$ cat config.mk
export PLATFORM = asap7
export DESIGN_NAME = demux_1to16_capture
export DESIGN_NICKNAME = d
export VERILOG_FILES = /design/src/rtl/demux_1to16_capture_pkg.sv /design/src/rtl/demux_1to16_capture.sv
export SDC_FILE = /design/constraint.sdc
export NUM_CORES = 1
export LEC_CHECK = 0
export ABC_AREA = 1
export BUFFER_PORTS_ARGS = -buffer_cell BUFx2_ASAP7_75t_R
export CAP_MARGIN = 20
export CORE_ASPECT_RATIO = 0.9
export CORE_UTILIZATION = 60
export CORNER = TC
export DETAILED_ROUTE_END_ITERATION = 10
export PLACE_DENSITY = 0.82
export SYNTH_ARGS = -nofsm -noshare
export SYNTH_HDL_FRONTEND = slang
export SYNTH_SLANG_ARGS = --single-unit
$ cat constraint.sdc
# times in ps, capacitances in fF
create_clock -name clk -period 330 [get_ports clk]
set_input_delay 33 -clock clk [delete_from_list [all_inputs] [get_ports clk]]
set_output_delay 33 -clock clk [all_outputs]
set_load 2 [all_outputs]
$ cat src/rtl/demux_1to16_capture_pkg.sv
// Shared constants for the 1:16 serial demultiplexer/capture block.
package demux_1to16_capture_pkg;

  localparam int DEFAULT_LANES = 16;

  localparam logic [1:0] ST_IDLE = 2'd0;
  localparam logic [1:0] ST_SCAN = 2'd1;
  localparam logic [1:0] ST_HOLD = 2'd2;

  localparam logic MODE_ADDR = 1'b0;
  localparam logic MODE_SCAN = 1'b1;

endpackage

$ cat src/rtl/demux_1to16_capture.sv
// Routes a serial bit stream onto registered lanes, either by external select
// or by an internal scan that assembles whole frames behind a valid/ready handshake.
module demux_1to16_capture
  import demux_1to16_capture_pkg::*;
#(
  parameter  int LANES = DEFAULT_LANES,
  localparam int SEL_W = $clog2(LANES)
) (
  input  logic             clk,
  input  logic             rst,
  input  logic             in,
  input  logic             in_valid,
  input  logic [SEL_W-1:0] sel,
  input  logic             mode,
  input  logic             start,
  output logic [LANES-1:0] out,
  output logic             frame_valid,
  input  logic             frame_ready,
  output logic             busy,
  output logic [SEL_W-1:0] scan_idx,
  output logic             overrun
);

  localparam logic [SEL_W-1:0] LAST_IDX = SEL_W'(LANES - 1);

  logic [1:0]       state;
  logic [LANES-1:0] shadow;

  function automatic logic [LANES-1:0] insert_bit(input logic [LANES-1:0] word,
                                                  input logic [SEL_W-1:0] idx,
                                                  input logic             bit_val);
    logic [LANES-1:0] onehot;
    onehot = '0;
    onehot[idx] = 1'b1;
    insert_bit = (word & ~onehot) | ({LANES{bit_val}} & onehot);
  endfunction

  assign busy = (state != ST_IDLE);

  // Auto-scan fills a hidden shadow so partial frames never reach the lanes.
  always_ff @(posedge clk or posedge rst) begin
    if (rst) begin
      state       <= ST_IDLE;
      out         <= '0;
      shadow      <= '0;
      frame_valid <= 1'b0;
      scan_idx    <= '0;
      overrun     <= 1'b0;
    end else begin
      case (state)
        ST_IDLE: begin
          if (mode == MODE_ADDR) begin
            if (in_valid) out <= insert_bit(out, sel, in);
          end else if (mode == MODE_SCAN && start) begin
            state    <= ST_SCAN;
            scan_idx <= '0;
            overrun  <= 1'b0;
          end
        end
        ST_SCAN: begin
          if (in_valid) begin
            if (scan_idx == LAST_IDX) begin
              out         <= insert_bit(shadow, scan_idx, in);
              frame_valid <= 1'b1;
              scan_idx    <= '0;
              state       <= ST_HOLD;
            end else begin
              shadow   <= insert_bit(shadow, scan_idx, in);
              scan_idx <= scan_idx + 1'b1;
            end
          end
        end
        ST_HOLD: begin
          // Any bit arriving here is dropped; only unacknowledged ones flag overrun.
          if (frame_ready) begin
            frame_valid <= 1'b0;
            if (start) begin
              state    <= ST_SCAN;
              scan_idx <= '0;
              overrun  <= 1'b0;
            end else begin
              state <= ST_IDLE;
            end
          end else if (in_valid) begin
            overrun <= 1'b1;
          end
        end
        default: state <= ST_IDLE;
      endcase
    end
  end

endmodule

==> flow_summary.json, run 1 <==
{
  "synth.top_cells.by_area": "DFFASRHQNx1 33%, NAND2x1 14%, AOI21x1 11%",
  "final_area_um2": 52.0,
  "placed_area_um2": 51.2,
  "clkPwrFrac_pct": 9.1,
  "crit_chain": "INVx2 -> NAND2x2 -> AOI21x1 -> NAND2x1 -> BUFx6f -> NAND2x1 -> OA21x2",
  "ys.flop_type": "DFFASRHQNx1",
  "fp.dieW_um": 11.2,
  "crit_required_ps": 367,
  "crit_buf_inv": 2,
  "core.rowCount": 30,
  "cts_max_path_buffers": 2,
  "pwr-share-comb_pct": 59.6,
  "fin_crit_ps": 301,
  "clk_latency_ps": 54,
  "fill_cells": 409,
  "path_clk_slew_ps": 37,
  "vdd_drop_max_v": 0.00458,
  "yosysMostFrequentCell": "NAND2x1",
  "finalWirelength_um": 830,
  "clock-sinks": 40,
  "areaGrowthSynthToFinish_pct": 14.1,
  "hold-worst-slack_ps": 16.2,
  "grt-ovfl-total": 0,
  "cts_hold_buf": 3,
  "dieArea_um2": 115,
  "multiInputGateArea_um2": 26.4,
  "crit_type": "reg2reg",
  "crit_family": "flip-flops",
  "status": "finished, final reports clean",
  "switchingPower_mw": 0.392,
  "num_vias": 3237,
  "synthArstFlopShare_pct": 100,
  "yosysWarnings": 1,
  "ctsResizeCount": 0,
  "diodes": 0,
  "fin_crit_sh_pct": 91.3,
  "core-area_um2": 73.9,
  "netlist_instances": 366,
  "min_path_type": "in2async",
  "hold_viol_final": 0,
  "drv_slew": 0,
  "grt_pass1_wl_mm": 1.39,
  "dr.pass1.iters": 3,
  "wl_m3_um": 442,
  "rsz0062_at_grt": "no",
  "drv_cap": 0,
  "critPathLaunchType": "flop",
  "cellLeakagePower_nw": 37.3,
  "gr-usage-all-layers_pct": 9.22,
  "syn_area_per_cell_um2": 0.125,
  "finClkSkew_ps": 5.77,
  "m2Wirelength_um": 295,
  "cpPeakStageDelay_ps": 86,
  "synth.distinct_cells": 25,
  "drive_above_1_share_pct": 23.9,
  "grt_pass1_vias": 3047,
  "synth_common_cells": "72 x NAND2x1, 49 x INVx1, 42 x AOI21x1, 42 x OAI21x1, 40 x DFFASRHQNx1",
  "h-tree-depth": 2,
  "critPathMostFrequentCell": "NAND2x1",
  "die_h_um": 10.3,
  "dp_hpwl_um": 668,
  "synth_top_area_share_pct": 33.2,
  "intPower_mw": 0.448,
  "yosys.area.top_type": "DFFASRHQNx1",
  "power_mw": 0.840,
  "fmax_mhz": 3320,
  "seqCellArea_um2": 15.2,
  "setup-violations-final": 0,
  "cts_tree": "done",
  "finalNetCount": 454,
  "cts_setup_buffers": 0,
  "syn_area_um2": 45.6,
  "clock-root-buffer": "BUFx2",
  "pwr-share-seq_pct": 31.3,
  "avgRoutedWirePerCell_um": 1.65,
  "crit_fanout": 24,
  "worst_ep_arrival_time_ps": 338,
  "grt_max_degree": 25,
  "utilization_pct": 70.4,
  "tightest_slew_ps": 184,
  "numCtsBuffers": 5,
  "drt_iter0_markers": 29,
  "io_buffers": 33,
  "viasPerCell": 6.44,
  "m4_length_um": 73,
  "p_per_area_nw_per_um2": 16100,
  "ys_ff_latch": 40,
  "end_kind": "flop",
  "tns_ps": 0,
  "postRouteAntennaNets": 0,
  "ys_seq_area_share_pct": 33.2,
  "cpMaxStageDelayCell": "DFFASRHQNx1",
  "ioPinCount": 34,
  "relSlewSlack_pct": 42.7,
  "switching_share_pct": 46.7,
  "gp_congestion": 0.554,
  "drc": 0,
  "initial_utilization_pct": 61.7
}
-- area by class of cell --
class	instances	area share (%)
tie cells	40	3.36
repair buffers	47	7.34
clock buffers	7	1.23
flip-flops and latches	40	29.1
multi-input cells	254	50.8
well taps	60	3.36
inverters	55	4.79
-- cell usage in the layout (no fill, tap or decap), drive strengths merged --
master	netlist	layout
NAND2	73	73
INV	55	55
BUF	16	54
AOI21	42	42
OAI21	42	42
DFFASRHQN	40	40
TIEHI	1	40
NOR2	34	34
AND2	24	24
OA21	17	17
NAND3	11	11
AO21	5	5
OR4	1	1
AND3	1	1
AOI211	1	1
AOI22	1	1
AO221	1	1
OR2	1	1
-- per-layer routing --
layer  track usage [%]  share of wire, %  vias to the layer above
M4                2.44               8.8                       21
M3                20.1                53                      169
M5                2.00               2.2                        0
M6                   0                 0                        0
M1                   -                 -                     1265
M7                   0                 0                        -
M2                20.0                36                     1782
-- power groups by stage --
stage | Sequential [mW] | Combinational (mW) | Clock [mW]
after floorplan | 0.259 | 0.423 | 0
final | 0.263 | 0.500 | 0.0764
after global placement | 0.268 | 0.494 | 0
after global routing | 0.266 | 0.527 | 0.0810
after CTS | 0.263 | 0.504 | 0.0773
after detailed placement | 0.269 | 0.502 | 0
-- registers in the layout, summed over array words and instances, names as in the netlist --
name / cells
out: 16
shadow: 16
scan_idx: 4
state: 2
frame_valid: 1
overrun: 1
-- final timing paths --
check / from / end / slack (ps) / depth (start not counted)
max in group asynchronous: rst / shadow[7] / 222 / 3
max reg2reg: state[0] / shadow[14] / 29 / 7
max: state[0] / shadow[14] / 29 / 7
min reg2reg: shadow[15] / shadow[15] / 54 / 1
min: rst / out[4] / 16 / 2
min in group clk: in_valid / overrun / 17 / 4
-- through the flow --
step,worst slack (ps),std cells
final,28.8,503
after global routing,21.2,503
after CTS,33.9,503
after detailed placement,44.4,493
after global placement,48.6,493
after floorplan,64.5,405
-- kinds of logic (layout without fill, tap and decap cells) --
group | count (synthesis) | after routing | synth area share (%)
AO/OA/AOI/OAI | 109 | 109 | 27.3
buffers and inverters | 71 | 109 | 8.76
flip-flops | 40 | 40 | 33.2
other | 1 | 40 | 0.0959
AND/OR/NAND/NOR | 145 | 145 | 30.6
Note: power is estimated with default switching activity, not from simulation.
==> run 2, diff against run 1 <==
--- a/config.mk
+++ b/config.mk
@@ -8,11 +8,13 @@
 export ABC_AREA = 1
 export BUFFER_PORTS_ARGS = -buffer_cell BUFx2_ASAP7_75t_R
 export CAP_MARGIN = 20
+export CELL_PAD_IN_SITES_DETAIL_PLACEMENT = 1
+export CELL_PAD_IN_SITES_GLOBAL_PLACEMENT = 1
 export CORE_ASPECT_RATIO = 0.9
-export CORE_UTILIZATION = 60
+export CORE_UTILIZATION = 47
 export CORNER = TC
 export DETAILED_ROUTE_END_ITERATION = 10
-export PLACE_DENSITY = 0.82
+export PLACE_DENSITY_LB_ADDON = 0.1
 export SYNTH_ARGS = -nofsm -noshare
 export SYNTH_HDL_FRONTEND = slang
 export SYNTH_SLANG_ARGS = --single-unit
==> flow_summary.json, run 2 (synthesized netlist as in run 1, its figures left out) <==
{
  "m2Wirelength_um": 377,
  "ioPinCount": 34,
  "grt-ovfl-total": 0,
  "relSlewSlack_pct": 60.0,
  "avgRoutedWirePerCell_um": 1.82,
  "clkPwrFrac_pct": 11.6,
  "drive_above_1_share_pct": 23.9,
  "rsz0062_at_grt": "no",
  "end_kind": "flop",
  "grt_pass1_wl_mm": 1.55,
  "m4_length_um": 55,
  "diodes": 0,
  "critPathLaunchType": "flop",
  "cts_max_path_buffers": 2,
  "gp_congestion": 0.523,
  "io_buffers": 33,
  "intPower_mw": 0.461,
  "fin_crit_ps": 301,
  "num_vias": 3253,
  "rrSetupSlack_ps": 29,
  "pwr-share-seq_pct": 31.6,
  "pwr-share-comb_pct": 56.8,
  "finalNetCount": 453,
  "h-tree-depth": 2,
  "switchingPower_mw": 0.399,
  "dieArea_um2": 140,
  "crit_fanout": 9,
  "rr_worst_depth": 6,
  "clk_latency_ps": 55,
  "postRouteAntennaNets": 0,
  "dr.pass1.iters": 2,
  "clock-sinks": 40,
  "crit_type": "reg2reg",
  "gr-usage-all-layers_pct": 8.68,
  "final_cell_mix": "72 x NAND2x1, 49 x INVx1, 42 x AOI21x1, 42 x OAI21x1, 41 x BUFx2",
  "numCtsBuffers": 5,
  "finalWirelength_um": 932,
  "finClkSkew_ps": 4.97,
  "setup-violations-final": 0,
  "utilization_pct": 55.3,
  "vdd_drop_max_v": 0.00508,
  "status": "finished, final reports clean",
  "drv_slew": 0,
  "drv_cap": 0,
  "cts_setup_buffers": 0,
  "worst_ep_arrival_time_ps": 339,
  "reg_top3": "out (16), shadow (16), scan_idx (4)",
  "switching_share_pct": 46.4,
  "fmax_mhz": 3320,
  "crit_required_ps": 368,
  "path_clk_slew_ps": 41,
  "ctsResizeCount": 0,
  "timing.rr.start": "scan_idx[0]",
  "dp_hpwl_um": 743,
  "viasPerCell": 6.37,
  "cpPeakStageDelay_ps": 94,
  "die_h_um": 11.3,
  "min_path_type": "in2async",
  "crit_chain": "NOR2x2 -> AOI21x1 -> NOR2x2 -> BUFx3 -> AND2x2 -> AOI21x1",
  "core.rowCount": 34,
  "p_per_area_nw_per_um2": 16400,
  "hold_viol_final": 0,
  "clock-root-buffer": "BUFx2",
  "cpMaxStageDelayCell": "DFFASRHQNx1",
  "initial_utilization_pct": 48.2,
  "areaGrowthSynthToFinish_pct": 14.8,
  "tightest_slew_ps": 128,
  "fp.dieW_um": 12.4,
  "r2r-end": "out[4]",
  "fin_crit_sh_pct": 91.3,
  "drc": 0,
  "wl_m3_um": 478,
  "grt_max_degree": 41,
  "crit_start": "scan_idx[0]",
  "tns_ps": 0,
  "cts_tree": "done",
  "hold-worst-slack_ps": 9.06,
  "cellLeakagePower_nw": 37.5,
  "cp-endpoint": "out[4]",
  "drt_iter0_markers": 38,
  "fill_cells": 759,
  "core-area_um2": 94.7,
  "layout.cells.most_common": "NAND2x1",
  "grt_pass1_vias": 3206
}
==> run 2: final cells by class <==
| cell class | instances | area [um2] | share of cell area (%) |
|---|---|---|---|
| tap | 68 | 1.98 | 3.79 |
| timing repair buffer | 46 | 3.62 | 6.91 |
| clock buffer | 8 | 0.948 | 1.81 |
| multi-input combinational | 254 | 26.4 | 50.4 |
| sequential | 40 | 15.2 | 29.0 |
| tie | 40 | 1.75 | 3.34 |
| inverter | 55 | 2.49 | 4.76 |
==> run 2: critical path, delay by kind of cell, from the launching register on <==
| family | cells | cell delay, ps |
|---|---|---|
| AO/OA/AOI/OAI | 2 | 47 |
| buffers and inverters | 1 | 36 |
| flip-flops | 1 | 94 |
| AND/OR/NAND/NOR | 3 | 102 |
==> run 2: metrics by stage <==
step                      power (mW)  std cells  area, um2  setup WS (ps)
after global routing           0.899        511       52.4           17.7
after CTS                      0.867        511       52.4           29.4
after floorplan                0.683        405       47.3           64.5
final                          0.860        511       52.4           28.8
after detailed placement       0.770        500       51.2           34.3
after global placement         0.761        500       51.2           41.2
==> run 2: power by group through the flow <==
| stage | sequential [mW] | combinational [mW] | clock, mW |
|---|---|---|---|
| after detailed placement | 0.278 | 0.492 | 0 |
| final | 0.272 | 0.488 | 0.100 |
| after global placement | 0.275 | 0.486 | 0 |
| after CTS | 0.272 | 0.494 | 0.101 |
| after floorplan | 0.259 | 0.423 | 0 |
| after global routing | 0.276 | 0.518 | 0.105 |
==> run 2: worst min-delay path by stage <==
| stage | from | to | depth (start not counted) |
|---|---|---|---|
| floorplan | frame_ready | frame_valid | 1 |
| global placement | frame_ready | frame_valid | 2 |
| detailed placement | frame_ready | frame_valid | 2 |
| CTS | frame_ready | frame_valid | 4 |
| global route | frame_ready | frame_valid | 4 |
| finish | rst | out[9] | 3 |
==> run 2: routing by layer <==
metal,global-route usage [%],part of all wire (%),vias up
M2,19.7,40,1852
M5,1.72,2.3,0
M7,0,0,-
M3,18.5,51,112
M1,-,-,1264
M6,0,0,0
M4,2.05,5.9,25
==> run 2: what timing repair did <==
action                                  in CTS  in global routing
hold endpoints to repair                     2                  0
hold buffers                                 3                  0
endpoints found under the setup margin       0                  0
